### config.mk
export PLATFORM = ihp-sg13g2
export DESIGN_NAME = multichannel_moving_average_flat
export DESIGN_NICKNAME = d
export VERILOG_FILES = /design/src/rtl/multichannel_moving_average_if.sv /design/src/rtl/multichannel_moving_average.sv /design/src/flat_wrapper.sv
export SDC_FILE = /design/constraint.sdc
export NUM_CORES = 1
export LEC_CHECK = 0
export ABC_AREA = 1
export BUFFER_PORTS_ARGS = -buffer_cell sg13g2_buf_4
export CELL_PAD_IN_SITES_DETAIL_PLACEMENT = 0
export CELL_PAD_IN_SITES_GLOBAL_PLACEMENT = 2
export CORE_MARGIN = 20
export CORE_UTILIZATION = 31
export DETAILED_ROUTE_END_ITERATION = 8
export GPL_TIMING_DRIVEN = 1
export MAX_ROUTING_LAYER = Metal4
export PLACE_DENSITY_LB_ADDON = 0.3
export SLEW_MARGIN = 25
export SYNTH_ARGS = -nofsm -noshare
export SYNTH_HDL_FRONTEND = slang
export SYNTH_SLANG_ARGS = --single-unit
export TNS_END_PERCENT = 20
### constraint.sdc
create_clock -name clk -period 2.8 [get_ports clk]
set_input_delay 0.14 -clock clk [delete_from_list [all_inputs] [get_ports clk]]
set_output_delay 0.14 -clock clk [all_outputs]
set_load 0.005 [all_outputs]
### src/rtl/multichannel_moving_average_if.sv
// -----------------------------------------------------------------------------
// multichannel_moving_average_if
//   Sample/result bus between the ADC front end and the moving-average filter.
//
//   Signals
//     clear       flush of every channel's history (source -> filter)
//     in_valid    a sample is presented this cycle
//     in_ch       channel index of the sample
//     in_data     unsigned sample value
//     out_valid   out_* carry a result this cycle
//     out_ch      channel of the result
//     out_data    window mean
//     out_primed  the window was full of real samples for this result
//
//   Modports
//     master  sample source / result consumer (testbench, ADC front end)
//     slave   the filter itself
// -----------------------------------------------------------------------------
interface multichannel_moving_average_if #(
    parameter int DATA_W = 16,
    parameter int CH_W   = 2
);
    logic              clear;
    logic              in_valid;
    logic [CH_W-1:0]   in_ch;
    logic [DATA_W-1:0] in_data;
    logic              out_valid;
    logic [CH_W-1:0]   out_ch;
    logic [DATA_W-1:0] out_data;
    logic              out_primed;

    modport master (
        output clear, in_valid, in_ch, in_data,
        input  out_valid, out_ch, out_data, out_primed
    );

    modport slave (
        input  clear, in_valid, in_ch, in_data,
        output out_valid, out_ch, out_data, out_primed
    );
endinterface

### src/rtl/multichannel_moving_average.sv
// -----------------------------------------------------------------------------
// multichannel_moving_average
//   N-channel, 2**LOG2_DEPTH-sample moving-average filter for the relay current
//   path. Time-multiplexed ADC samples arrive one channel per cycle; each
//   channel owns a circular history buffer, a running sum and a fill count.
//   The window mean of an accepted sample appears one cycle later.
//
//   Parameters
//     DATA_W      sample / output width (unsigned)
//     LOG2_DEPTH  window = 2**LOG2_DEPTH samples, 1..6
//     NUM_CH      number of independent channels, 1..8
//
//   Ports
//     clk    clock
//     reset  synchronous, active-high reset
//     bus    multichannel_moving_average_if.slave (clear, in_*, out_*)
//
//   Build option
//     MAF_ROUND_EN  defined: mean rounds half up; undefined: mean truncates.
// -----------------------------------------------------------------------------
module multichannel_moving_average #(
    parameter int DATA_W     = 16,
    parameter int LOG2_DEPTH = 2,
    parameter int NUM_CH     = 3
) (
    input  logic                          clk,
    input  logic                          reset,
    multichannel_moving_average_if.slave  bus
);

    localparam int CH_W  = (NUM_CH > 1) ? $clog2(NUM_CH) : 1;
    localparam int DEPTH = 1 << LOG2_DEPTH;
    localparam int SUM_W = DATA_W + LOG2_DEPTH;

    localparam logic [LOG2_DEPTH:0] FILL_FULL = (LOG2_DEPTH+1)'(DEPTH);

    // Per-channel state.
    logic [DATA_W-1:0]     hist [NUM_CH][DEPTH];
    logic [SUM_W-1:0]      sum  [NUM_CH];
    logic [LOG2_DEPTH-1:0] ptr  [NUM_CH];
    logic [LOG2_DEPTH:0]   fill [NUM_CH];

    // Datapath for the sample presented this cycle.
    logic                  ch_ok;
    logic                  accept;
    logic [CH_W-1:0]       ch_sel;
    logic [DATA_W-1:0]     oldest;
    logic [SUM_W:0]        sum_wide;
    logic [SUM_W-1:0]      sum_new;
    logic [LOG2_DEPTH:0]   fill_new;
    logic [DATA_W-1:0]     mean;

    // NOTE: every signal written here gets an unconditional value first, so
    // no path through the block leaves one unassigned and no latch is inferred.
    always_comb begin
        ch_ok    = int'(bus.in_ch) < NUM_CH;
        accept   = bus.in_valid && !bus.clear && ch_ok;
        // An out-of-range index is never accepted; steering it to channel 0
        // only keeps the array read in bounds.
        ch_sel   = ch_ok ? bus.in_ch : '0;
        oldest   = hist[ch_sel][ptr[ch_sel]];

        // Add then subtract in SUM_W+1 bits. The running sum always includes
        // the oldest sample, so the result is never negative and fits SUM_W.
        sum_wide = {1'b0, sum[ch_sel]}
                 + {{(LOG2_DEPTH+1){1'b0}}, bus.in_data}
                 - {{(LOG2_DEPTH+1){1'b0}}, oldest};
        sum_new  = SUM_W'(sum_wide);

        fill_new = (fill[ch_sel] == FILL_FULL) ? FILL_FULL : fill[ch_sel] + 1'b1;

`ifdef MAF_ROUND_EN
        // Round half up. Largest sum plus half an LSB still shifts down to at
        // most 2**DATA_W-1, so the cast drops only zero bits.
        mean = DATA_W'(({1'b0, sum_new} + (SUM_W+1)'(DEPTH / 2)) >> LOG2_DEPTH);
`else
        mean = DATA_W'(sum_new >> LOG2_DEPTH);
`endif
    end

    // NOTE: sequential state uses non-blocking assignments only, so every
    // read in this edge sees the pre-edge value regardless of statement order.
    // NOTE: the history buffers are cleared on reset and on clear because an
    // unfilled slot must read as 0 in the running sum; this is deliberate.
    always_ff @(posedge clk) begin
        if (reset || bus.clear) begin
            for (int c = 0; c < NUM_CH; c++) begin
                for (int d = 0; d < DEPTH; d++) begin
                    hist[c][d] <= '0;
                end
                sum[c]  <= '0;
                ptr[c]  <= '0;
                fill[c] <= '0;
            end
        end else if (accept) begin
            // Overwrite the oldest slot; the pointer wraps naturally.
            hist[ch_sel][ptr[ch_sel]] <= bus.in_data;
            sum[ch_sel]               <= sum_new;
            ptr[ch_sel]               <= ptr[ch_sel] + 1'b1;
            fill[ch_sel]              <= fill_new;
        end
    end

    // Result register: out_ch/out_data hold between results; clear drops only
    // the primed flag.
    always_ff @(posedge clk) begin
        if (reset) begin
            bus.out_valid  <= 1'b0;
            bus.out_ch     <= '0;
            bus.out_data   <= '0;
            bus.out_primed <= 1'b0;
        end else begin
            bus.out_valid <= accept;
            if (bus.clear) begin
                bus.out_primed <= 1'b0;
            end else if (accept) begin
                bus.out_ch     <= bus.in_ch;
                bus.out_data   <= mean;
                bus.out_primed <= (fill_new == FILL_FULL);
            end
        end
    end

endmodule

### src/flat_wrapper.sv
// flat-port wrapper written by rule: the top's interface ports become plain ports
module multichannel_moving_average_flat 
#(
    parameter int DATA_W     = 16,
    parameter int LOG2_DEPTH = 2,
    parameter int NUM_CH     = 3
)
  (clk, reset, bus_clear, bus_in_valid, bus_in_ch, bus_in_data, bus_out_valid, bus_out_ch, bus_out_data, bus_out_primed);
  multichannel_moving_average_if #(.DATA_W(DATA_W), .CH_W((2))) bus_i ();
  input  logic clk;
  input  logic reset;
  input wire logic [$bits(bus_i.clear)-1:0] bus_clear;
  input wire logic [$bits(bus_i.in_valid)-1:0] bus_in_valid;
  input wire logic [$bits(bus_i.in_ch)-1:0] bus_in_ch;
  input wire logic [$bits(bus_i.in_data)-1:0] bus_in_data;
  output wire logic [$bits(bus_i.out_valid)-1:0] bus_out_valid;
  output wire logic [$bits(bus_i.out_ch)-1:0] bus_out_ch;
  output wire logic [$bits(bus_i.out_data)-1:0] bus_out_data;
  output wire logic [$bits(bus_i.out_primed)-1:0] bus_out_primed;
  assign bus_i.clear = bus_clear;
  assign bus_i.in_valid = bus_in_valid;
  assign bus_i.in_ch = bus_in_ch;
  assign bus_i.in_data = bus_in_data;
  assign bus_out_valid = bus_i.out_valid;
  assign bus_out_ch = bus_i.out_ch;
  assign bus_out_data = bus_i.out_data;
  assign bus_out_primed = bus_i.out_primed;
  multichannel_moving_average #(.DATA_W(DATA_W), .LOG2_DEPTH(LOG2_DEPTH), .NUM_CH(NUM_CH)) u_core (.clk(clk), .reset(reset), .bus(bus_i));
endmodule
==> results of run 1 <==
[flip-flops by register name, indices dropped and copies added (netlist names)]
signal,count
u_core.sum,54
u_core.hist,192
u_core.bus.out_data,16
u_core.fill,9
u_core.bus.out_primed,1
u_core.bus.out_valid,1
u_core.ptr,6
u_core.bus.out_ch,2
[cells in the mapped netlist, drive strengths merged]
library cell and instances:
nand2 451, o21ai 287, dfrbpq 281, a21oi 91, inv 85, buf 83
nor2 56, a22oi 51, nor2b 50, nand3 46, nand2b 29, xnor2 28
mux2 25, a21o 14, xor2 13, a221oi 12, and2 5, nand4 2
or2 1, or3 1, tiehi 1
[logic make-up (layout without fill, tap and decap cells)]
| kind of cell | Yosys count | in the layout | share of synthesized area, % |
|---|---|---|---|
| mux | 25 | 25 | 1.790 |
| compound gates | 455 | 455 | 17.19 |
| simple gates | 641 | 641 | 19.69 |
| buf+inv | 168 | 487 | 4.653 |
| xor+xnor | 41 | 41 | 2.348 |
| other cells | 1 | 281 | 0.02863 |
| flops | 281 | 281 | 54.31 |
[area by class of cell]
type | count | area, um2 | share of cell area (%)
repair buffers | 351 | 3286 | 10.17
inverters | 85 | 482.6 | 1.493
multi-input cells | 1162 | 10470 | 32.38
tie cells | 281 | 2039 | 6.311
flip-flops and latches | 281 | 13770 | 42.61
clock buffers | 50 | 2268 | 7.018
clock inverters | 1 | 5.443 | 0.01684
[metrics by stage]
step / total power (W) / utilization, % / hold WS [ps] / std cells
floorplan: 0.006130 / - / 265.7 / 1892
global placement: 0.006576 / 37.14 / 276.1 / 2122
detailed placement: 0.006574 / 37.14 / 279.1 / 2122
CTS: 0.01051 / 40.25 / 124.1 / 2200
global route: 0.01079 / 40.45 / 132.9 / 2211
finish: 0.01050 / 40.45 / 165.1 / 2211
[repair_timing]
| item | in CTS | in global routing |
|---|---|---|
| setup endpoints to repair | 17 | 40 |
| setup buffers | 27 | 17 |
| pin swaps | 14 | 27 |
| resized for setup | 4 | 20 |
[metal layers]
layer,vias to the layer above,GRT usage (%)
Metal1,6521,-
Metal2,5730,18.88
Metal3,175,14.32
Metal5,-,-
Metal4,0,0.08773
[worst paths after layout]
| kind | slack, ps | cells past startpoint | to |
|---|---|---|---|
| max | -40 | 27 | u_core.sum[1][15] |
| min | 170 | 3 | u_core.hist[1][25] |
| max reg2reg | -40 | 27 | u_core.sum[1][15] |
| min reg2reg | 280 | 2 | u_core.hist[1][45] |
[power breakdown]
group,total (W),internal [W],switching (W)
Combinational,0.00101,0.000372,0.000635
Clock,0.00392,0.00260,0.00132
Sequential,0.00558,0.00555,0.0000291
[worst register-to-register path: stages, from the launching register on]
cell and delay, ps:
dfrbpq_2 190, nand3_1 90, nand3_1 70, nand2_2 110, nor2_2 130, buf_8 110
buf_1 120, inv_2 70, nor2_1 70, a221oi_1 60, nand2_1 60, nand2_2 90
xnor2_1 130, xor2_1 120, nand2b_1 110, nand3_1 60, nand3_1 140, nand2_2 70
nand3_1 110, nand2_2 60, nand3_1 130, nand2_2 60, nand3_1 90, nand2_2 60
nand2_2 50, nand2_2 50, xor2_1 210, o21ai_1 100
==> qor.csv, run 1 <==
stage;metric;value;unit
critical_path;critical-path-top-delay-family;simple AND/OR/NAND/NOR gates;
routing;wl_metal4;1531;um
critical_path;reg2reg_from;u_core.ptr[1][0];
routing;drt-metal2-wl;33650;um
routing;wirelength;66950;um
worst_hold_path;hold_class;primary input to register;
power_and_ir_drop;vdd_drop_max;0.005698;V
place;place_ws;-170.7;ps
timing;setup_tns;-312.2;ps
timing;setup-violations-final;18;
critical_path;crit_type;register to register;
critical_path;critical_path.startpoint_type;register;
routing;viasPerCell;5.620;
timing;finalHoldViolations;0;
floorplan;nWellTaps;0;
place;hpwl;50440;um
floorplan;initial_core_util;31.73;%
synthesis;yosys.cell_types.count;31;
synthesis;synth.area.top_cells;dfrbpq_1 (54%), nand2_1 (13%), o21ai_1 (10%), a21oi_1 (3.1%), a22oi_1 (2.2%);
critical_path;cp_num_buf_inv;3;
finish;fillers;5051;
timing;drv_fanout;0;
routing;drtIter0Drc;572;
power_and_ir_drop;power.leakage;3127;nW
place;dpl_cell_area;0.02967;mm2
floorplan;core;0.07989;mm2
timing;min_period;2837;ps
outcome;failed_checks;negative setup slack;
timing;finalClockSkew;7.472;ps
timing;rsz0062_at_grt;true;
finish;drive_gt1_share;9.498;%
synthesis;synth-seq-cells;281;
clock_network;cts_root_buf;buf_16;
clock_network;cts-buffers-inserted;45;
power_and_ir_drop;powerDensity;325.0;mW/mm2
critical_path;slowest_stage;xor2_1;
floorplan;die_w;326.0;um
clock_network;clk_latency;270;ps
routing;wl_metal3;31770;um
routing;drt-pass1-iter-count;4;
floorplan;ios;42;
critical_path;crit_fanout;5;
floorplan;die_h;326.0;um
finish;finalNetCount;2229;
timing;setup_slack;-36.50;ps
global_route;grt_pass1_vias;13050;
place;gp_congestion;0.5773;
place;portBuffers;41;
clock_network;htreeDepth;3;
flow_run;cap_violations;0;
timing;drv_slew;0;
outcome;outcome;complete, but fails checks;
floorplan;die_area;0.1062;mm2
routing;vias;12430;
critical_path;arrival;2980;ps
synthesis;yosysTopAreaCell;dfrbpq_1;
clock_network;clockBufferDepth;3;
global_route;gr-total-overflow;0;
finish;layout_commonest_cell;nand2_1;
timing;max_freq;352.5;MHz
routing;wl_per_cell;30.28;um
global_route;antenna_found_initial;0;
worst_hold_path;worstHoldStart;bus_in_data[9];
clock_network;ctsHoldBuffers;0;
routing;drc;0;
timing;fin_crit_sh;101.3;%
synthesis;synth_area_per_cell;15.73;um2
finish;insertedDiodeCount;0;
synthesis;ys_warn_count;7;
timing;worst_pin_slew;504.0;ps
critical_path;required;2950;ps
synthesis;synth_top_area_share;54.31;%
clock_network;cts_tree;done;
critical_path;path_common_cell;nand2_2;
clock_network;path_clk_slew;30;ps
floorplan;num_rows;74;
finish;final_area;0.03232;mm2
synthesis;synthCells;1612;
global_route;grt_usage;11.36;%
global_route;grt_start_max_net_pins;9;
synthesis;ys_seq_area_share;54.31;%
synthesis;syn_area;0.02535;mm2
critical_path;crit_path_end_kind;register;
routing;ant_nets;0;
finish;syn2layout_area_growth;27.49;%
critical_path;setup.worst_path.start;u_core.ptr[1][0];
routing;top_layer;Metal4;
clock_network;cts.sinks;281;
finish;final_cell_mix;nand2_1 (421), o21ai_1 (287), tiehi (281), dfrbpq_1 (279), buf_1 (244);
global_route;grt_pass1_wl;98580;um
critical_path;slowest_delay;200;ps
timing;slew_headroom;79.90;%
(Power assumes the default switching activity.)
==> run 2, diff against run 1 <==
--- a/config.mk
+++ b/config.mk
@@ -15,6 +15,7 @@
 export GPL_TIMING_DRIVEN = 1
 export MAX_ROUTING_LAYER = Metal4
 export PLACE_DENSITY_LB_ADDON = 0.3
+export SETUP_SLACK_MARGIN = 0.02
 export SLEW_MARGIN = 25
 export SYNTH_ARGS = -nofsm -noshare
 export SYNTH_HDL_FRONTEND = slang
==> qor.csv, run 2 (same netlist as run 1, synthesis figures left out) <==
stage;metric;value;unit;change
outcome;outcome;complete, but fails checks;;unchanged
outcome;failed_checks;negative setup slack;;unchanged
critical_path;r2r_end;u_core.sum[1][15];;unchanged
global_route;metal2_usage;18.91;%;was 18.88%
routing;vias;12400;;was 12430
power_and_ir_drop;power.leakage;3127;nW;about the same
routing;ant_nets;0;;unchanged
clock_network;htreeDepth;3;;unchanged
clock_network;path_clk_slew;30;ps;about the same
clock_network;cts_tree;done;;unchanged
critical_path;critical_path.startpoint_type;register;;unchanged
timing;finalHoldViolations;0;;unchanged
global_route;grt_most_used_layer;Metal2;;unchanged
clock_network;clk_latency;270;ps;about the same
timing;drv_fanout;0;;unchanged
timing;finalClockSkew;7.418;ps;was 7.472 ps
clock_network;cts_root_buf;buf_16;;unchanged
global_route;gr-total-overflow;0;;unchanged
routing;drtIter0Drc;610;;was 572
global_route;use_metal3;14.33;%;was 14.32%
critical_path;required;2950;ps;about the same
finish;layout_commonest_cell;nand2_1;;unchanged
place;gp_congestion;0.5773;;unchanged
routing;drt-metal2-wl;33530;um;was 33650 um
critical_path;crit_path_end_kind;register;;unchanged
critical_path;reg2reg_from;u_core.ptr[1][0];;unchanged
clock_network;cts-buffers-inserted;45;;unchanged
critical_path;critical-path-top-delay-family;simple AND/OR/NAND/NOR gates;;unchanged
routing;drt-pass1-iter-count;4;;unchanged
finish;largest_reg_flops;192;;unchanged
critical_path;critical_path.endpoint;u_core.sum[1][15];;unchanged
critical_path;setup.worst_path.start;u_core.ptr[1][0];;unchanged
critical_path;slowest_stage;xor2_1;;unchanged
flow_run;cap_violations;0;;unchanged
global_route;grt_pass1_wl;98840;um;was 98580 um
finish;syn2layout_area_growth;27.50;%;was 27.49%
critical_path;arrival;2970;ps;was 2980 ps
clock_network;clockBufferDepth;3;;unchanged
routing;wl_metal3;31760;um;was 31770 um
finish;layoutNonFillerInstCount;2212;;was 2211
routing;viasPerCell;5.604;;was 5.620
place;hpwl;50440;um;unchanged
timing;worst_pin_slew;529.0;ps;was 504.0 ps
critical_path;crit_type;register to register;;unchanged
floorplan;nWellTaps;0;;unchanged
critical_path;cp.depth;28;;was 27
timing;setup_slack;-18.56;ps;was -36.50 ps
floorplan;die_h;326.0;um;unchanged
finish;drive_gt1_share;9.494;%;was 9.498%
floorplan;ios;42;;unchanged
timing;max_freq;354.8;MHz;was 352.5 MHz
timing;fin_crit_sh;100.7;%;was 101.3%
global_route;antenna_found_initial;0;;unchanged
timing;setup-violations-final;4;;was 18
finish;final_cell_mix;nand2_1 (422), o21ai_1 (287), tiehi (281), dfrbpq_1 (279), buf_1 (245);;was nand2_1 (421), o21ai_1 (287), tiehi (281), dfrbpq_1 (279), buf_1 (244)
clock_network;cts.sinks;281;;unchanged
floorplan;die_w;326.0;um;unchanged
critical_path;crit_fanout;6;;was 5
floorplan;num_rows;74;;unchanged
finish;utilization;40.46;%;was 40.45%
finish;fillers;5054;;was 5051
routing;wirelength;66860;um;was 66950 um
place;placed_cells;2122;;unchanged
critical_path;r2r_cells;28;;was 27
worst_hold_path;hold_class;primary input to register;;unchanged
critical_path;rrSetupSlack;-20;ps;was -40 ps
finish;insertedDiodeCount;0;;unchanged
finish;finalNetCount;2230;;was 2229
critical_path;slowest_delay;210;ps;was 200 ps
routing;wl_per_cell;30.23;um;was 30.28 um
clock_network;ctsHoldBuffers;0;;unchanged
global_route;grt_start_max_net_pins;9;;unchanged
floorplan;die_area;0.1062;mm2;unchanged
place;portBuffers;41;;unchanged
finish;largestRegisters;u_core.hist (192), u_core.sum (54), u_core.bus.out_data (16);;unchanged
timing;min_period;2819;ps;was 2837 ps
timing;slew_headroom;78.90;%;was 79.90%
global_route;grt_util_metal4;0.1196;%;was 0.08773%
power_and_ir_drop;powerDensity;325.3;mW/mm2;was 325.0 mW/mm2
timing;rsz0062_at_grt;true;;unchanged
floorplan;initial_core_util;31.73;%;unchanged
critical_path;cp_num_buf_inv;3;;unchanged
floorplan;core;0.07989;mm2;unchanged
global_route;grt_pass1_vias;13100;;was 13050
routing;wl_metal4;1576;um;was 1531 um
timing;drv_slew;0;;unchanged
finish;regMostFlops;u_core.hist;;unchanged
power_and_ir_drop;vdd_drop_max;0.005690;V;was 0.005698 V
routing;drc;0;;unchanged
global_route;grt_usage;11.38;%;was 11.36%
-- run 2: changes by cell type in the layout (fill, tap and decap cells not counted), sizes merged --
cell  change
buf       +1
-- run 2: worst min path at each step --
| stage | startpoint | end | slack (ps) | cells after the start |
|---|---|---|---|---|
| 6_report | bus_in_data[9] | u_core.hist[1][25] | 170 | 3 |
| 2_1_floorplan | u_core.hist[0][34] | u_core.hist[0][34] | 270 | 2 |
| 3_5_place_dp | u_core.hist[1][61] | u_core.hist[1][61] | 280 | 2 |
| 5_1_grt | bus_in_data[11] | u_core.hist[2][59] | 130 | 3 |
| 3_3_place_gp | u_core.hist[1][35] | u_core.hist[1][35] | 280 | 2 |
| 4_1_cts | bus_in_data[9] | u_core.hist[1][25] | 120 | 3 |
-- run 2: final cells by class --
type | instances | area, um2 | share of cell area (%)
repair buffers | 352 | 3288 | 10.17
multi-input cells | 1162 | 10470 | 32.39
clock inverters | 1 | 5.443 | 0.01684
clock buffers | 50 | 2268 | 7.017
tie cells | 281 | 2039 | 6.310
flip-flops and latches | 281 | 13770 | 42.60
inverters | 85 | 482.6 | 1.493
-- run 2: worst min-delay path, stage by stage --
cell and delay [ps]:
buf_4 80, inv_1 100, o21ai_1 80
-- run 2: what timing repair did --
item                       4_1_cts  5_1_grt
setup buffers                   37       12
gates resized for setup          7       17
setup endpoints to repair       20       44
pin swaps                       18       24
-- run 2: where the power goes --
group	switching (W)	internal (W)
sequential	0.0000291	0.00555
combinational	0.000636	0.000380
clock	0.00132	0.00260
total	0.00199	0.00852
-- run 2: per-stage QoR --
stage / power [W] / cell area [um2] / TNS [ps] / setup WS, ps / hold WS, ps
finish: 0.01051 / 32320 / -40.54 / -18.56 / 166.7
global route: 0.01081 / 32320 / -10650 / -362.8 / 132.9
CTS: 0.01053 / 32240 / 0 / 13.16 / 124.1
detailed placement: 0.006574 / 29670 / -3388 / -170.7 / 279.1
global placement: 0.006576 / 29670 / -3497 / -161.4 / 276.1
floorplan: 0.006130 / 27380 / 0 / 245.8 / 265.7
-- run 2: routing by layer --
layer	part of all wire (%)	vias up
Metal1	-	6525
Metal4	2.4	0
Metal5	0	-
Metal2	50	5702
Metal3	47	170
==> run 3, diff against run 2 <==
--- a/config.mk
+++ b/config.mk
@@ -7,6 +7,7 @@
 export LEC_CHECK = 0
 export ABC_AREA = 1
 export BUFFER_PORTS_ARGS = -buffer_cell sg13g2_buf_4
+export CAP_MARGIN = 0
 export CELL_PAD_IN_SITES_DETAIL_PLACEMENT = 0
 export CELL_PAD_IN_SITES_GLOBAL_PLACEMENT = 2
 export CORE_MARGIN = 20
@@ -16,6 +17,7 @@
 export MAX_ROUTING_LAYER = Metal4
 export PLACE_DENSITY_LB_ADDON = 0.3
 export SETUP_SLACK_MARGIN = 0.02
+export SKIP_LAST_GASP = 1
 export SLEW_MARGIN = 25
 export SYNTH_ARGS = -nofsm -noshare
 export SYNTH_HDL_FRONTEND = slang
==> qor.csv, run 3 (same netlist as run 1, synthesis figures left out) <==
stage;metric;value;unit;change
critical_path;required;2950;ps;about the same
finish;utilization;40.44;%;was 40.46%
power_and_ir_drop;power.leakage;3126;nW;was 3127 nW
timing;hold_ws;165.0;ps;was 166.7 ps
timing;rsz0062_at_grt;true;;unchanged
routing;drc;0;;unchanged
timing;setup-violations-final;3;;was 4
routing;viasPerCell;5.623;;was 5.604
timing;fin_crit_sh;100.6;%;was 100.7%
critical_path;slowest_delay;200;ps;was 210 ps
finish;syn2layout_area_growth;27.45;%;was 27.50%
critical_path;arrival;2960;ps;was 2970 ps
critical_path;slowest_stage;xor2_1;;unchanged
clock_network;ctsHoldBuffers;0;;unchanged
global_route;antenna_found_initial;0;;unchanged
floorplan;nWellTaps;0;;unchanged
critical_path;crit_path_end_kind;register;;unchanged
floorplan;num_rows;74;;unchanged
finish;multiInputGateArea;0.01046;mm2;was 0.01047 mm2
timing;drv_fanout;0;;unchanged
global_route;grt_start_max_net_pins;9;;unchanged
routing;wl_metal4;1482;um;was 1576 um
flow_run;cap_violations;0;;unchanged
timing;setup_tns;-29.62;ps;was -40.54 ps
routing;wl_per_cell;30.26;um;was 30.23 um
finish;final_cell_mix;nand2_1 (425), o21ai_1 (287), tiehi (281), dfrbpq_1 (279), buf_1 (246);;was nand2_1 (422), o21ai_1 (287), tiehi (281), dfrbpq_1 (279), buf_1 (245)
global_route;grt_pass1_wl;98840;um;unchanged
timing;worst_pin_slew;532.9;ps;was 529.0 ps
floorplan;initial_core_util;31.73;%;unchanged
routing;drtIter0Drc;606;;was 610
finish;layoutNonFillerInstCount;2212;;unchanged
clock_network;cts_tree;done;;unchanged
global_route;gr-total-overflow;0;;unchanged
clock_network;cts_root_buf;buf_16;;unchanged
finish;finalNetCount;2230;;unchanged
clock_network;cts.sinks;281;;unchanged
routing;wirelength;66940;um;was 66860 um
worst_hold_path;hold_class;primary input to register;;unchanged
finish;register_area;0.01377;mm2;unchanged
finish;layout_commonest_cell;nand2_1;;unchanged
clock_network;clockBufferDepth;3;;unchanged
clock_network;cts-buffers-inserted;45;;unchanged
timing;max_freq;355.1;MHz;was 354.8 MHz
finish;largest_reg_flops;192;;unchanged
routing;drt-pass1-iter-count;4;;unchanged
timing;finalClockSkew;7.138;ps;was 7.418 ps
timing;slew_headroom;78.75;%;was 78.90%
global_route;grt_pass1_vias;13100;;unchanged
timing;setup_slack;-15.76;ps;was -18.56 ps
place;portBuffers;41;;unchanged
place;hpwl;50440;um;unchanged
place;gp_congestion;0.5773;;unchanged
critical_path;crit_fanout;6;;unchanged
critical_path;crit_type;register to register;;unchanged
finish;insertedDiodeCount;0;;unchanged
timing;finalHoldViolations;0;;unchanged
critical_path;critical_path.startpoint_type;register;;unchanged
floorplan;die_w;326.0;um;unchanged
finish;regMostFlops;u_core.hist;;unchanged
floorplan;core;0.07989;mm2;unchanged
power_and_ir_drop;vdd_drop_max;0.005690;V;about the same
outcome;failed_checks;negative setup slack;;unchanged
floorplan;die_area;0.1062;mm2;unchanged
floorplan;die_h;326.0;um;unchanged
timing;min_period;2816;ps;was 2819 ps
clock_network;clk_latency;270;ps;about the same
finish;largestRegisters;u_core.hist (192), u_core.sum (54), u_core.bus.out_data (16);;unchanged
finish;drive_gt1_share;9.313;%;was 9.494%
outcome;outcome;complete, but fails checks;;unchanged
global_route;grt_usage;11.38;%;unchanged
floorplan;ios;42;;unchanged
timing;drv_slew;0;;unchanged
routing;drt-metal2-wl;33690;um;was 33530 um
routing;wl_metal3;31770;um;was 31760 um
place;place_ws;-170.7;ps;unchanged
power_and_ir_drop;powerDensity;325.3;mW/mm2;about the same
clock_network;htreeDepth;3;;unchanged
clock_network;path_clk_slew;30;ps;about the same
place;placed_cells;2122;;unchanged
routing;ant_nets;0;;unchanged
finish;fillers;5057;;was 5054
routing;vias;12440;;was 12400
-- run 3: cell types whose count changed in the layout (fill, tap and decap cells not counted) --
cell and change:
buf_2 -1, nand2_1 +3, buf_1 +1, nand2_2 -3
-- run 3: what timing repair did --
| item | 4_1_cts | 5_1_grt |
|---|---|---|
| setup buffers | 37 | 12 |
| setup endpoints to repair | 20 | 44 |
| gates resized for setup | 7 | 13 |
| pin swaps | 18 | 19 |
-- run 3: worst paths after layout --
| kind | slack [ps] | cells past startpoint | endpoint | from |
|---|---|---|---|---|
| worst max-delay path | -20 | 28 | u_core.sum[1][15] | u_core.ptr[1][0] |
| worst min-delay path | 170 | 3 | u_core.hist[1][25] | bus_in_data[9] |
| worst max register to register | -20 | 28 | u_core.sum[1][15] | u_core.ptr[1][0] |
| worst min register to register | 280 | 2 | u_core.hist[1][45] | u_core.hist[1][45] |
-- run 3: layout make-up --
cell class                      count  area share [%]
Tie cell                          281           6.312
Clock inverter                      1         0.01685
Inverter                           85           1.494
Timing Repair Buffer              352           10.17
Sequential cell                   281           42.62
Multi-Input combinational cell   1162           32.37
Clock buffer                       50           7.020
-- run 3: critical path: cells and delay by family, from the launching register on --
family / cells / cell delay [ps]
AND/OR/NAND/NOR: 19 / 1550
flip-flops: 1 / 190
XOR/XNOR: 1 / 200
AO/OA/AOI/OAI: 5 / 520
buffers and inverters: 3 / 220
-- run 3: metrics by stage --
step	total power [W]	instance area [um2]
final	0.01051	32310
after global routing	0.01080	32310
after CTS	0.01053	32240
after detailed placement	0.006574	29670
after global placement	0.006576	29670
after floorplan	0.006130	27380
-- run 3: per-layer routing --
layer	global-route usage, %	share of wire, %
Metal5	-	0
Metal4	0.1196	2.2
Metal3	14.33	47
Metal2	18.91	50
-- run 3: power breakdown --
part | internal, W | switching [W] | total [W]
clock network | 0.00260 | 0.00132 | 0.00392
registers | 0.00555 | 0.0000291 | 0.00558
logic | 0.000377 | 0.000634 | 0.00101
